### src/rtl/dcache_controller_pkg.sv
// Shared types, field widths and byte helpers for the direct-mapped data cache.
package dcache_controller_pkg;

    localparam int NUM_BLOCKS  = 8;
    localparam int BLOCK_BYTES = 4;
    localparam int TAG_W       = 3;
    localparam int INDEX_W     = $clog2(NUM_BLOCKS);
    localparam int OFFSET_W    = $clog2(BLOCK_BYTES);
    localparam int BLOCK_W     = 32;

    typedef enum logic [1:0] {
        IDLE      = 2'd0,
        WRITEBACK = 2'd1,
        FETCH     = 2'd2,
        UPDATE    = 2'd3
    } state_t;

    // Byte lane select; byte 0 lives in bits [7:0].
    function automatic logic [7:0] get_byte(input logic [BLOCK_W-1:0] blk,
                                            input logic [OFFSET_W-1:0] off);
        logic [7:0] b;
        case (off)
            2'd0:    b = blk[7:0];
            2'd1:    b = blk[15:8];
            2'd2:    b = blk[23:16];
            default: b = blk[31:24];
        endcase
        return b;
    endfunction

    function automatic logic [BLOCK_W-1:0] put_byte(input logic [BLOCK_W-1:0] blk,
                                                    input logic [OFFSET_W-1:0] off,
                                                    input logic [7:0]          b);
        logic [BLOCK_W-1:0] r;
        r = blk;
        case (off)
            2'd0:    r[7:0]   = b;
            2'd1:    r[15:8]  = b;
            2'd2:    r[23:16] = b;
            default: r[31:24] = b;
        endcase
        return r;
    endfunction

endpackage

### src/rtl/dcache_line_array.sv
// Cache line storage: valid/dirty/tag/data with a combinational read port,
// a byte-write port (sets dirty) and a block-fill port (clean, valid line).
module dcache_line_array
    import dcache_controller_pkg::*;
(
    input  logic                i_clk,
    input  logic                i_rst,
    input  logic [INDEX_W-1:0]  i_rd_index,
    output logic                o_rd_valid,
    output logic                o_rd_dirty,
    output logic [TAG_W-1:0]    o_rd_tag,
    output logic [BLOCK_W-1:0]  o_rd_data,
    input  logic                i_wr_en,
    input  logic [INDEX_W-1:0]  i_wr_index,
    input  logic [OFFSET_W-1:0] i_wr_offset,
    input  logic [7:0]          i_wr_byte,
    input  logic                i_fill_en,
    input  logic [INDEX_W-1:0]  i_fill_index,
    input  logic [TAG_W-1:0]    i_fill_tag,
    input  logic [BLOCK_W-1:0]  i_fill_data
);

    logic [NUM_BLOCKS-1:0] r_valid;
    logic [NUM_BLOCKS-1:0] r_dirty;
    logic [TAG_W-1:0]      r_tag  [NUM_BLOCKS];
    logic [BLOCK_W-1:0]    r_data [NUM_BLOCKS];

    assign o_rd_valid = r_valid[i_rd_index];
    assign o_rd_dirty = r_dirty[i_rd_index];
    assign o_rd_tag   = r_tag[i_rd_index];
    assign o_rd_data  = r_data[i_rd_index];

    // Line state update; reset only clears the status bits, tag/data are don't-care.
    always_ff @(posedge i_clk) begin
        if (i_rst) begin
            r_valid <= '0;
            r_dirty <= '0;
        end else if (i_fill_en) begin
            r_valid[i_fill_index] <= 1'b1;
            r_dirty[i_fill_index] <= 1'b0;
            r_tag[i_fill_index]   <= i_fill_tag;
            r_data[i_fill_index]  <= i_fill_data;
        end else if (i_wr_en) begin
            r_dirty[i_wr_index] <= 1'b1;
            r_data[i_wr_index]  <= put_byte(r_data[i_wr_index], i_wr_offset, i_wr_byte);
        end
    end

endmodule

### src/rtl/dcache_controller.sv
// Direct-mapped, write-back, write-allocate data cache controller.
// Hits are serviced with zero stall; misses sequence WRITEBACK -> FETCH -> UPDATE.
module dcache_controller
    import dcache_controller_pkg::*;
(
    input  logic                     CLK,
    input  logic                     RESET,
    input  logic                     READ,
    input  logic                     WRITE,
    input  logic [7:0]               ADDRESS,
    input  logic [7:0]               WRITEDATA,
    output logic [7:0]               READDATA,
    output logic                     BUSYWAIT,
    output logic                     MEM_READ,
    output logic                     MEM_WRITE,
    output logic [TAG_W+INDEX_W-1:0] MEM_ADDRESS,
    output logic [BLOCK_W-1:0]       MEM_WRITEDATA,
    input  logic [BLOCK_W-1:0]       MEM_READDATA,
    input  logic                     MEM_BUSYWAIT
);

    state_t                    r_state;
    logic                      r_first;
    logic [TAG_W-1:0]          r_miss_tag;
    logic [INDEX_W-1:0]        r_miss_index;
    logic [BLOCK_W-1:0]        r_fill;
    logic                      r_mem_read;
    logic                      r_mem_write;
    logic [TAG_W+INDEX_W-1:0]  r_mem_address;
    logic [BLOCK_W-1:0]        r_mem_writedata;
    logic [7:0]                r_readdata;

    logic [TAG_W-1:0]          w_tag;
    logic [INDEX_W-1:0]        w_index;
    logic [OFFSET_W-1:0]       w_offset;
    logic                      w_line_valid;
    logic                      w_line_dirty;
    logic [TAG_W-1:0]          w_line_tag;
    logic [BLOCK_W-1:0]        w_line_data;
    logic                      w_req;
    logic                      w_rd_only;
    logic                      w_hit;
    logic                      w_idle;
    logic                      w_byte_we;
    logic                      w_fill_en;

    assign w_tag     = ADDRESS[7:5];
    assign w_index   = ADDRESS[4:2];
    assign w_offset  = ADDRESS[1:0];
    assign w_req     = READ | WRITE;
    assign w_rd_only = READ & ~WRITE;
    assign w_hit     = w_line_valid && (w_line_tag == w_tag);
    assign w_idle    = (r_state == IDLE);
    assign w_byte_we = w_idle & WRITE & w_hit;
    assign w_fill_en = (r_state == UPDATE);

    assign BUSYWAIT      = !w_idle || (w_req && !w_hit);
    assign MEM_READ      = r_mem_read;
    assign MEM_WRITE     = r_mem_write;
    assign MEM_ADDRESS   = r_mem_address;
    assign MEM_WRITEDATA = r_mem_writedata;

    // Read hits bypass the register so they cost no stall cycle.
    always_comb begin
        if (w_idle && w_rd_only && w_hit) begin
            READDATA = get_byte(w_line_data, w_offset);
        end else begin
            READDATA = r_readdata;
        end
    end

    dcache_line_array u_lines (
        .i_clk        (CLK),
        .i_rst        (RESET),
        .i_rd_index   (w_index),
        .o_rd_valid   (w_line_valid),
        .o_rd_dirty   (w_line_dirty),
        .o_rd_tag     (w_line_tag),
        .o_rd_data    (w_line_data),
        .i_wr_en      (w_byte_we),
        .i_wr_index   (w_index),
        .i_wr_offset  (w_offset),
        .i_wr_byte    (WRITEDATA),
        .i_fill_en    (w_fill_en),
        .i_fill_index (r_miss_index),
        .i_fill_tag   (r_miss_tag),
        .i_fill_data  (r_fill)
    );

    // Miss sequencer; r_first marks the ignored entry cycle of each memory phase.
    always_ff @(posedge CLK) begin
        if (RESET) begin
            r_state         <= IDLE;
            r_first         <= 1'b0;
            r_miss_tag      <= '0;
            r_miss_index    <= '0;
            r_fill          <= '0;
            r_mem_read      <= 1'b0;
            r_mem_write     <= 1'b0;
            r_mem_address   <= '0;
            r_mem_writedata <= '0;
            r_readdata      <= 8'h00;
        end else begin
            case (r_state)
                IDLE: begin
                    if (w_req && !w_hit) begin
                        r_miss_tag   <= w_tag;
                        r_miss_index <= w_index;
                        r_first      <= 1'b1;
                        if (w_line_valid && w_line_dirty) begin
                            r_state         <= WRITEBACK;
                            r_mem_write     <= 1'b1;
                            r_mem_address   <= {w_line_tag, w_index};
                            r_mem_writedata <= w_line_data;
                        end else begin
                            r_state       <= FETCH;
                            r_mem_read    <= 1'b1;
                            r_mem_address <= {w_tag, w_index};
                        end
                    end else if (w_rd_only && w_hit) begin
                        r_readdata <= get_byte(w_line_data, w_offset);
                    end
                end
                WRITEBACK: begin
                    if (r_first) begin
                        r_first <= 1'b0;
                    end else if (!MEM_BUSYWAIT) begin
                        r_state       <= FETCH;
                        r_first       <= 1'b1;
                        r_mem_write   <= 1'b0;
                        r_mem_read    <= 1'b1;
                        r_mem_address <= {r_miss_tag, r_miss_index};
                    end
                end
                FETCH: begin
                    if (r_first) begin
                        r_first <= 1'b0;
                    end else if (!MEM_BUSYWAIT) begin
                        r_state    <= UPDATE;
                        r_mem_read <= 1'b0;
                        r_fill     <= MEM_READDATA;
                    end
                end
                UPDATE: begin
                    r_state <= IDLE;
                end
                default: begin
                    r_state     <= IDLE;
                    r_mem_read  <= 1'b0;
                    r_mem_write <= 1'b0;
                end
            endcase
        end
    end

endmodule

### config.mk
export PLATFORM = asap7
export DESIGN_NAME = dcache_controller
export DESIGN_NICKNAME = d
export VERILOG_FILES = /design/src/rtl/dcache_controller_pkg.sv /design/src/rtl/dcache_line_array.sv /design/src/rtl/dcache_controller.sv
export SDC_FILE = /design/constraint.sdc
export NUM_CORES = 1
export LEC_CHECK = 0
export ABC_AREA = 0
export CAP_MARGIN = 0
export CORE_MARGIN = 0.75
export CORE_UTILIZATION = 40
export CORNER = TC
export CTS_CLUSTER_DIAMETER = 50
export DETAILED_ROUTE_END_ITERATION = 16
export DONT_BUFFER_PORTS = 1
export PLACE_DENSITY = 0.66
export SLEW_MARGIN = 10
export SYNTH_ARGS = -nofsm -noshare
export SYNTH_HDL_FRONTEND = slang
export SYNTH_SLANG_ARGS = --single-unit
### constraint.sdc
# times in ps, capacitances in fF
create_clock -name CLK -period 925 [get_ports CLK]
set_input_delay 185 -clock CLK [delete_from_list [all_inputs] [get_ports CLK]]
set_output_delay 185 -clock CLK [all_outputs]
set_load 5 [all_outputs]
==> results of run 1 <==
-- per-layer routing --
layer / wire length (µm) / part of all wire [%]
M7: 0 / 0
M6: 0 / 0
M5: 152 / 2.4
M4: 623 / 9.8
M3: 3070 / 48
M2: 2510 / 40
-- worst paths after layout --
check                                  startpoint                               to  slack [ps]  cells past startpoint
setup / recovery                       ADDRESS[3]                      READDATA[7]         125                      9
hold / removal    u_lines.r_valid[3]$_SDFFE_PP0P_  u_lines.r_valid[3]$_SDFFE_PP0P_          54                      1
setup reg to reg    u_lines.r_tag[7][2]$_DFFE_PP_  u_lines.r_data[1][17]$_DFFE_PP_         393                     10
hold reg to reg   u_lines.r_valid[3]$_SDFFE_PP0P_  u_lines.r_valid[3]$_SDFFE_PP0P_          54                      1
-- state kept, by name (all words and copies together), names as in the netlist --
register	count
r_first	1
u_lines.r_valid	8
r_miss_tag	3
u_lines.r_data	256
u_lines.r_dirty	8
MEM_WRITEDATA	32
r_readdata	8
r_miss_index	3
MEM_READ	1
MEM_WRITE	1
r_fill	32
r_state	2
u_lines.r_tag	24
MEM_ADDRESS	6
-- cells by family after synthesis --
group / synth area share [%]
flip-flops: 42.8
buffers and inverters: 7.57
AO/OA/AOI/OAI: 29.3
AND/OR/NAND/NOR: 20.3
-- worst max-delay path: stages --
cell and delay [ps]:
INVx1_ASAP7_75t_R 54, AO211x2_ASAP7_75t_R 45, OA211x2_ASAP7_75t_R 38, NOR3x1_ASAP7_75t_R 27, OR3x2_ASAP7_75t_R 52, OR5x1_ASAP7_75t_R 104, INVx2_ASAP7_75t_R 37, OA211x2_ASAP7_75t_R 37
AOI21x1_ASAP7_75t_R 23
-- Yosys cell counts (2+ instances only) --
master and instances:
OA22x2_ASAP7_75t_R 44, INVx1_ASAP7_75t_R 113, BUFx2_ASAP7_75t_R 100, OA21x2_ASAP7_75t_R 306, DFFHQNx1_ASAP7_75t_R 385, AO211x2_ASAP7_75t_R 12
AO21x1_ASAP7_75t_R 69, BUFx4f_ASAP7_75t_R 9, OR4x1_ASAP7_75t_R 11, OR3x1_ASAP7_75t_R 62, AOI21x1_ASAP7_75t_R 8, BUFx3_ASAP7_75t_R 9
NOR3x1_ASAP7_75t_R 4, AO21x2_ASAP7_75t_R 6, AND3x1_ASAP7_75t_R 25, OAI21x1_ASAP7_75t_R 6, OA222x2_ASAP7_75t_R 25, BUFx6f_ASAP7_75t_R 19
NOR2x1_ASAP7_75t_R 22, AO33x2_ASAP7_75t_R 2, AOI211x1_ASAP7_75t_R 9, OR5x1_ASAP7_75t_R 3, OR2x2_ASAP7_75t_R 28, NAND2x1_ASAP7_75t_R 403
OAI22x1_ASAP7_75t_R 38, BUFx12f_ASAP7_75t_R 11, AND2x2_ASAP7_75t_R 37, OA211x2_ASAP7_75t_R 140, AND4x1_ASAP7_75t_R 4
-- area by class of cell --
| class | count | area [µm²] | share of cell area (%) |
|---|---|---|---|
| Clock buffer | 32 | 9.32 | 3.49 |
| Timing Repair Buffer | 22 | 2.39 | 0.896 |
| Sequential cell | 385 | 112 | 42.0 |
| Inverter | 115 | 5.10 | 1.91 |
| Clock inverter | 4 | 0.656 | 0.246 |
| Tap cell | 236 | 6.88 | 2.58 |
| Multi-Input combinational cell | 1268 | 130 | 48.8 |
-- stage by stage --
stage | instance area, µm² | utilization [%] | worst slack, ps
finish | 267 | 41.1 | 125
floorplan | 263 | - | 215
global route | 267 | 41.1 | 113
CTS | 267 | 41.1 | 130
detailed placement | 257 | 39.6 | 130
global placement | 257 | 39.6 | 134
-- power groups by stage --
stage	clock [mW]	sequential (mW)	combinational [mW]
3_5_place_dp	0	0.790	0.347
3_3_place_gp	0	0.790	0.343
4_1_cts	0.394	0.775	0.349
2_1_floorplan	0	0.779	0.326
5_1_grt	0.408	0.780	0.366
6_report	0.393	0.774	0.351
==> summary by stage, run 1 <==
Worst hold path
The class of the tightest hold or removal check is register to register.

Cells and area
At the end of the flow, the number of nets in the layout was 1866. The layout has 3023 filler cells. The share of layout cells above drive strength 1 is 36.4%. The layout-stage area growth over the synthesis result is 1.71%. The top cell types in the final layout, fill and taps aside, are 403 x NAND2x1_ASAP7_75t_R, 385 x DFFHQNx1_ASAP7_75t_R, 306 x OA21x2_ASAP7_75t_R. The repair_antennas step left the layout with diodes totalling 0.

Leaving out fill and tap cells, the most frequent cell in the layout is NAND2x1_ASAP7_75t_R. The non-filler instance count after layout is 2062.

Placement
The count of port buffers added during placement is 0. Once detailed placement completed, the half-perimeter wirelength came to 4220 µm. The number of instances in the placed design is 2026. The congestion estimate from routability-driven global placement came to 0.589.

Synthesis
Of the post-synthesis cell area, the dominant cell type holds 42.8%. The cell area that synthesis handed to floorplanning was 263 µm². A synthesized cell averages 0.137 µm². The number of storage elements in the synthesis netlist is 385. For this run, the number of Yosys warnings is 1. Counting flops with an async set or reset pin after synthesis yields a share of 0%.

In the synthesized netlist, the number of instances is 1916. The number of unique standard cell types used by synthesis is 35. Sequential elements use 42.8% of the synthesized area. The largest total area in the synthesized netlist belongs to DFFHQNx1_ASAP7_75t_R.

Synthesis produced a netlist with a net count of 1969. The primary flip-flop cell chosen by synthesis mapping is DFFHQNx1_ASAP7_75t_R. Ranked by total cell area, the synthesized netlist is headed by DFFHQNx1_ASAP7_75t_R 43%, NAND2x1_ASAP7_75t_R 13%, OA21x2_ASAP7_75t_R 12%, OA211x2_ASAP7_75t_R 6.2%, BUFx2_ASAP7_75t_R 2.8%.

Global routing
The M3 usage is 20.5%. The wire length of the first global-routing pass is 9320 µm. The global routing usage on M2 is 24.6%. The M4 usage is 2.51%. The number of global-route vias before repair came to 15.5k. Entering global routing, the biggest net connects 89 pins.

Global routing consumed, over all layers together, 10.1% of the routing resources. The sum of overflow across all layers after global routing is 0. After global routing, the most crowded layer is M2.

Floorplan
The die area is 735 µm². The core area is 650 µm². In this run the horizontal extent of the chip is 27.1 µm. The effective utilization at floorplan is 40.4%. After floorplanning, the core was divided into 94 placement rows. Measured along the y axis, the die boundary spans 27.1 µm. Pin placement for this block handled 102 I/O pins.

Pwr
The internal power is 1.11 mW. Of the total power, registers draw 51.0%. The power per standard cell area is 5690 nW/µm². Power comes to 1.52 mW. The fraction of power spent switching nets is 26.9%. The part of the total power dissipated in the clock network is 25.9%. For this design the static power due to leakage is 227 nW.

Across the VDD grid, the largest voltage drop is 0.00188 V. The analysis attributes to net switching a power of 0.408 mW. In this run, the combinational gates consume 23.1% of the power.

Setup path
STA classifies the critical path startpoint as an input pin. STA puts the critical path data arrival time at 615 ps. STA puts the critical path data required time at 740 ps.

The worst setup path is of the input pin to primary output kind. STA classifies the critical path endpoint as a primary output. Of all nets on the critical path, the largest fanout is 29.

Route
The remaining antenna violation count after routing is 0. The detailed router placed 17.8k vias in this run. The first-pass iteration count of the detailed router is 6. After the first detailed-routing iteration, the DRC count stood at 445. After detailed routing, the number of vias per cell comes to 8.65. For this block, the routed nets add up to 6360 µm of wire. The detailed-route wire length per cell is 3.09 µm. The post-route DRC violation count is 0.

Timing
The total negative setup slack is 0 ps. The maximum achievable frequency is 1250 MHz. The worst-case headroom to the max-slew limit is 29.8%. Setup repair after global routing left no endpoint under its margin. The total count of max-transition violations in the final report is 0. The final count of hold timing violations is 0. The slew of the pin with the lowest slew margin is 225 ps.

The worst slack on hold paths is 53.9 ps. The final number of setup-violating endpoints is 0. The final clock skew is 11.8 ps. The fraction of the cycle the final worst path needs is 86.5%. The worst path needs 800 ps of the cycle, external delays included.

Outcome
The flow ran to the end, and the final reports show no timing, DRC or antenna violations.

Clocking
The post-CTS setup buffer count is 0. The clock buffer count from CTS is 21. The CTS sink count is 385. Clock tree synthesis selected as its root buffer the cell BUFx8_ASAP7_75t_R. The maximum number of buffers from clock root to sink is 3. In this run the number of H-tree levels came out at 1.

For this design, the CTS-stage hold fixing added 0 buffers. TritonCTS built the clock tree. Post-CTS repair changed the size of 0 cells. Clock-pin slew was measured on the worst setup and hold paths at 17 ps.

The later-pin clock latency in the skew report is 94 ps.

Flow run
The number of max-cap violations is 0.
No activity file was read; power rests on OpenSTA's default activity.
==> inputs of run 2 (changes only) <==
REMOVE_ABC_BUFFERS = 1   (was unset)
==> summary by stage, run 2 (synthesis results as in run 1) <==
Setup path
The highest net fanout along the worst path is 29 (unchanged). The data arrival time at the worst-slack endpoint is 602 ps (-14 ps). The critical path capture point type is a primary output.

STA classifies the critical path startpoint as an input pin. Walking the worst path, the cells encountered are INVx1 -> AO211x2 -> OA211x2 -> NOR3x1 -> OR3x2 -> OR5x1 -> BUFx3 -> AOI211x1 -> AOI21x1. The category of the most critical setup path is input pin to primary output. The largest individual stage delay along the critical path comes from the cell INVx1_ASAP7_75t_R. The endpoint required time on the critical path is 740 ps (about the same). The worst stage delay on the critical path was 65 ps (-39 ps).

Route
The detailed-route wire length per cell is 3.07 µm (-0.59%). The wire length on M2 is 2560 µm (+1.8%). The routed length on M3 is 2930 µm (-4.6%). The DRC violation total after the first TritonRoute iteration is 442 (-0.67%).

The number of vias in the routed layout was 17.6k (-1.5%). The post-route DRC violation count came to 0 (unchanged). The detailed-routed wire length on M4 was 719 µm (+15%).

The first-pass iteration count of the detailed router is 7 (+1). The remaining antenna violation count after routing is 0 (unchanged). The total routed wirelength was 6350 µm (-0.25%).

The detailed-route vias per instance is 8.49 (-1.8%).

Clocking
The number of gates resized after CTS came to 0 (unchanged). The CTS tree is built. The maximum number of buffers from clock root to sink was 3 (unchanged). The CTS sink count is 385 (unchanged).

The later-pin clock latency in the skew report is 97 ps (+3 ps). The clock-pin slew on the worst setup and hold paths came to 17 ps (about the same). The count of H-tree levels built during CTS is 1 (unchanged). The post-CTS setup buffer count is 0 (unchanged). The cell at the root of the clock tree is BUFx8_ASAP7_75t_R. The clock buffer count from CTS came to 22 (+4.8%). The number of buffers inserted by hold repair at cts is 0 (unchanged).

Placement
The count of port buffers added during placement was 0 (unchanged). The HPWL after detailed placement was 4030 µm (-4.5%). The worst slack at placement is 153 ps (+22.7 ps). The placer congestion estimate came to 0.576 (-2.1%).

Timing
The slew of the pin with the lowest slew margin is 247 ps (+22.3 ps). The worst-case headroom to the max-slew limit is 22.8% (-7.0 points). The fraction of the cycle the final worst path needs was 85.0% (-1.5 points). The final clock skew is 11.6 ps (-0.174 ps). The final count of hold timing violations came to 0 (unchanged).

Setup repair after global routing left no endpoint under its margin. The total count of max-transition violations in the final report was 0 (unchanged). The clock period minus worst slack was 787 ps (-13.7 ps). The final number of setup-violating endpoints is 0 (unchanged). The final critical-path setup slack is 138 ps (+13.7 ps).

The maximum achievable frequency is 1270 MHz (+1.7%). The total negative setup slack is 0 ps (unchanged).

Floorplan
The total I/O pin count came to 102 (unchanged). The effective utilization at floorplan was 40.4% (unchanged). The die width is 27.1 µm (unchanged). The core area is 650 µm² (unchanged).

The total number of placement rows came to 94 (unchanged). The die span in y is 27.1 µm (unchanged). The die area was 735 µm² (unchanged).

Pwr
The static leakage power is 228 nW (+0.73%). The share of total power in sequential cells was 50.6% (-0.4 points). The post-route total power is 1.53 mW (+0.91%).

The part of the total power dissipated in the clock network is 26.8% (+0.9 points). The power per standard cell area came to 5710 nW/µm² (+0.42%). The combinational group share of total power is 22.6% (-0.5 points). The fraction of power spent switching nets is 27.0% (+0.15 points).

The power dissipated by switching net loads is 0.414 mW (+1.5%). The internal power was 1.12 mW (+0.70%). The worst supply voltage drop on vdd is 0.00175 V (-7.1%).

Cells and area
The register name with the most flops is u_lines.r_data. The number of antenna diodes is 0 (unchanged). The layout filler cell count is 3020 (-0.099%). The core occupancy in the finished layout is 41.3% (+0.20 points).

The share of layout cells above drive strength 1 is 36.7% (+0.24 points). The flip-flop count of the largest register after layout is 256 (unchanged). The number of nets in the finished design is 1870 (+0.21%). From synthesis to final layout, the design area changed by 2.20%. Leaving out fill and tap cells, the most frequent cells in the layout are 403 x NAND2x1_ASAP7_75t_R, 385 x DFFHQNx1_ASAP7_75t_R, 306 x OA21x2_ASAP7_75t_R. The most common library cell in the layout ignoring fill and taps is NAND2x1_ASAP7_75t_R.

Global routing
The largest net degree at the start of global routing is 89 (unchanged). The number of global-route vias before repair is 15.3k (-1.5%). The wire length of the first global-routing pass is 9280 µm (-0.39%). The sum of overflow across all layers after global routing is 0 (unchanged). The overall track demand over capacity in global routing is 10.1% (-0.032 points).

Flow run
The number of max-cap violations is 0 (unchanged).

Outcome
The run finished with clean final reports.

Worst hold path
The worst hold path belongs to the class register to register.
[run 2: changes by cell type in the layout (fill, tap and decap cells not counted)]
cell	previous run	this run
BUFx6f_ASAP7_75t_R	8	9
BUFx16f_ASAP7_75t_R	18	19
CKINVDCx11_ASAP7_75t_R	0	1
INVx5_ASAP7_75t_R	1	2
CKINVDCx5p33_ASAP7_75t_R	0	1
INVx3_ASAP7_75t_R	2	4
CKINVDCx9p33_ASAP7_75t_R	1	0
CKINVDCx10_ASAP7_75t_R	0	1
BUFx4f_ASAP7_75t_R	3	1
BUFx3_ASAP7_75t_R	14	16
[run 2: area by class of cell]
type | instances | area [µm²] | area share [%]
clock buffers | 31 | 9.40 | 3.51
clock inverters | 9 | 1.55 | 0.576
inverters | 115 | 5.10 | 1.90
multi-input cells | 1268 | 130 | 48.6
flip-flops and latches | 385 | 112 | 41.8
well taps | 236 | 6.88 | 2.57
repair buffers | 25 | 2.71 | 1.01
[run 2: critical path, delay by kind of cell]
kind,cells,cell delay (ps)
simple gates,3,142
buf+inv,2,106
compound gates,4,146
[run 2: power by group through the flow]
stage | Combinational, mW | Sequential [mW] | Clock [mW]
floorplan | 0.312 | 0.780 | 0
global placement | 0.338 | 0.791 | 0
detailed placement | 0.342 | 0.791 | 0
CTS | 0.344 | 0.775 | 0.413
global route | 0.360 | 0.780 | 0.427
finish | 0.346 | 0.775 | 0.411
[run 2: final timing paths]
check / startpoint / endpoint / slack, ps / cells after the start
worst min-delay path: u_lines.r_valid[3]$_SDFFE_PP0P_ / u_lines.r_valid[3]$_SDFFE_PP0P_ / 57 / 1
worst max-delay path: ADDRESS[3] / READDATA[4] / 138 / 9
worst max register to register: u_lines.r_tag[7][2]$_DFFE_PP_ / u_lines.r_data[1][1]$_DFFE_PP_ / 383 / 10
worst min register to register: u_lines.r_valid[3]$_SDFFE_PP0P_ / u_lines.r_valid[3]$_SDFFE_PP0P_ / 57 / 1
[run 2: layer usage]
layer,GRT usage [%],part of all wire (%)
M2,25.1,40
M3,19.7,46
M4,3.02,11
M5,1.43,2.1
M6,0,0
M7,0,0
[run 2: through the flow]
stage / hold WS, ps / instances / area [µm²]
after floorplan: 50.7 / 1768 / 248
after global placement: 53.9 / 2029 / 257
after detailed placement: 55.3 / 2029 / 257
after CTS: 56.4 / 2069 / 268
after global routing: 58.2 / 2069 / 268
final: 57.0 / 2069 / 268
==> inputs of run 3 (changes only) <==
CORE_UTILIZATION = 50   (was 40)
PLACE_DENSITY = 0.77   (was 0.66)
==> summary by stage, run 3 (synthesis results as in run 1) <==
Clocking
The clock buffer count from CTS is 22 (unchanged). The number of gates resized after CTS is 0 (unchanged). The count of H-tree levels built during CTS is 1 (unchanged).

The tree is rooted in a BUFx8_ASAP7_75t_R. The number of buffers inserted by hold repair at cts is 0 (unchanged). The clock-pin slew on the worst setup and hold paths was 19 ps (about the same). TritonCTS built the clock tree.

The maximum number of buffers from clock root to sink is 3 (unchanged). The post-CTS setup buffer count is 0 (unchanged). The later-pin clock latency in the skew report was 96 ps (-2 ps). The CTS sink count is 385 (unchanged).

Placement
The HPWL after detailed placement was 3830 µm (-4.8%). The count of port buffers added during placement is 0 (unchanged). The number of instances in the placed design came to 1958 (-3.5%). The worst slack at placement is 133 ps (-20.2 ps).

The placer congestion estimate is 0.600 (+4.1%).

Timing
The worst-case headroom to the max-slew limit is 20.8% (-2.0 points). The final number of setup-violating endpoints is 0 (unchanged). The total count of max-transition violations in the final report came to 0 (unchanged).

The final clock skew is 12.0 ps (+0.391 ps). The final critical-path setup slack is 122 ps (-16.4 ps). The slew of the pin with the lowest slew margin is 254 ps (+6.55 ps). The fraction of the cycle the final worst path needs came to 86.8% (+1.8 points). The total negative setup slack came to 0 ps (unchanged). The final count of hold timing violations is 0 (unchanged). The maximum achievable frequency is 1250 MHz (-2.0%). The clock period minus worst slack is 803 ps (+16.4 ps).

Setup repair after global routing left no endpoint under its margin.

Cells and area
The number of antenna diodes is 0 (unchanged). Relative to the synthesized area, the layout overhead comes to 1.22%. The number of nets in the finished design was 1867 (-0.16%).

The layout filler cell count came to 2379 (-21%). The share of layout cells above drive strength 1 is 36.5% (-0.14 points). In the layout the commonest cells are 403 x NAND2x1_ASAP7_75t_R, 385 x DFFHQNx1_ASAP7_75t_R, 306 x OA21x2_ASAP7_75t_R. The most common library cell in the layout ignoring fill and taps is NAND2x1_ASAP7_75t_R. The non-filler instance count after layout is 1997 (-3.5%). The register name with the most flops is u_lines.r_data. The flip-flop count of the largest register after layout was 256 (unchanged).

Floorplan
The core area is 519 µm² (-20%). The total I/O pin count was 102 (unchanged). The die width is 24.4 µm (-10%). The effective utilization at floorplan is 50.6% (+10 points). The total number of placement rows was 84 (-11%).

The die area is 596 µm² (-19%). The die span in y is 24.4 µm (-10%).

Route
The remaining antenna violation count after routing came to 0 (unchanged). The routed length on M3 is 2860 µm (-2.5%). The number of vias in the routed layout came to 17.8k (+1.1%).

The detailed-routed wire length on M4 is 871 µm (+21%). The first-pass iteration count of the detailed router is 4 (-3). The detailed-route wire length per cell came to 3.07 µm (+0.16%). The post-route DRC violation count is 0 (unchanged). The total routed wirelength is 6140 µm (-3.3%). The wire length on M2 is 2250 µm (-12%). The detailed-route vias per instance is 8.89 (+4.7%). The DRC violation total after the first TritonRoute iteration is 490 (+11%).

Setup path
The data arrival time at the worst-slack endpoint came to 618 ps (+16 ps). The worst setup path is captured at a primary output. Walking the worst path, the cells encountered are INVx1 -> AO211x2 -> OA211x2 -> NOR3x1 -> OR3x2 -> OR5x1 -> INVx2 -> OA211x2 -> AOI21x1. The cell repeated most along the worst path is OA211x2_ASAP7_75t_R. The highest net fanout along the worst path is 29 (unchanged). The endpoint required time on the critical path is 740 ps (about the same).

By startpoint and endpoint, the worst setup path is classified as input pin to primary output. The worst stage delay on the critical path is 81 ps (+16 ps). The worst reg-to-reg path cell count is 10 (unchanged). The launching element type of the critical path is an input pin. The highest-delay cell along the critical path is OR5x1_ASAP7_75t_R.

Pwr
The static leakage power was 228 nW (-0.16%). The worst supply voltage drop on vdd was 0.00187 V (+7.3%). The power per standard cell area came to 5760 nW/µm² (+0.95%). The internal power is 1.13 mW (+0.77%). The share of total power in sequential cells is 50.6% (about the same).

The part of the total power dissipated in the clock network is 26.8% (about the same). The power dissipated by switching net loads is 0.405 mW (-2.2%). The fraction of power spent switching nets was 26.4% (-0.58 points). The combinational group share of total power is 22.6% (about the same).

Outcome
The flow ran to the end, and the final reports show no timing, DRC or antenna violations.

Global routing
The wire length of the first global-routing pass is 9090 µm (-2.1%). The number of global-route vias before repair was 15.6k (+1.8%). The largest net degree at the start of global routing is 89 (unchanged). The sum of overflow across all layers after global routing is 0 (unchanged). The overall track demand over capacity in global routing was 12.2% (+2.1 points).

Worst hold path
The worst hold path belongs to the class register to register. The worst hold path depth is 1 (unchanged).

Flow run
The number of max-cap violations came to 0 (unchanged).
-- run 3: final timing paths --
path                                        start                              end  slack, ps
hold / removal    u_lines.r_valid[3]$_SDFFE_PP0P_  u_lines.r_valid[3]$_SDFFE_PP0P_         55
setup reg to reg    u_lines.r_tag[7][2]$_DFFE_PP_   MEM_WRITEDATA[20]$_SDFFE_PP0P_        391
hold reg to reg   u_lines.r_valid[3]$_SDFFE_PP0P_  u_lines.r_valid[3]$_SDFFE_PP0P_         55
setup / recovery                       ADDRESS[3]                      READDATA[5]        122
-- run 3: final cells by class --
type / instances / area, µm² / area share [%]
clock buffer: 36 / 10.1 / 3.80
clock inverter: 3 / 0.539 / 0.203
inverter: 115 / 5.10 / 1.92
multi-input combinational: 1268 / 130 / 49.1
sequential: 385 / 112 / 42.2
tap: 168 / 4.90 / 1.84
timing repair buffer: 22 / 2.45 / 0.922
-- run 3: metal layers --
metal | GRT usage, % | share of wire [%]
M4 | 3.96 | 14
M5 | 2.02 | 2.4
M6 | 0 | 0.033
M7 | 0 | 0
M2 | 29.1 | 37
M3 | 24.4 | 47
-- run 3: worst max-delay path: cells and delay by family --
family | cells | cell delay, ps
AOI/OAI and AO/OA | 4 | 151
and+or+nand+nor | 3 | 161
buffers and inverters | 2 | 104
-- run 3: metrics by stage --
stage                     total power, mW  cell area [µm²]  util, %  hold WS [ps]
after floorplan                      1.09              248        -          50.7
after detailed placement             1.13              255     49.1          53.8
after CTS                            1.53              266     51.2          54.3
after global placement               1.13              255     49.1          54.3
final                                1.53              266     51.2          54.6
after global routing                 1.56              266     51.2          57.2
-- run 3: power groups by stage --
stage                     combinational [mW]  clock, mW  sequential [mW]
after floorplan                        0.312          0            0.780
after global placement                 0.336          0            0.789
after detailed placement               0.341          0            0.791
after CTS                              0.343      0.410            0.775
after global routing                   0.359      0.424            0.780
final                                  0.346      0.410            0.776
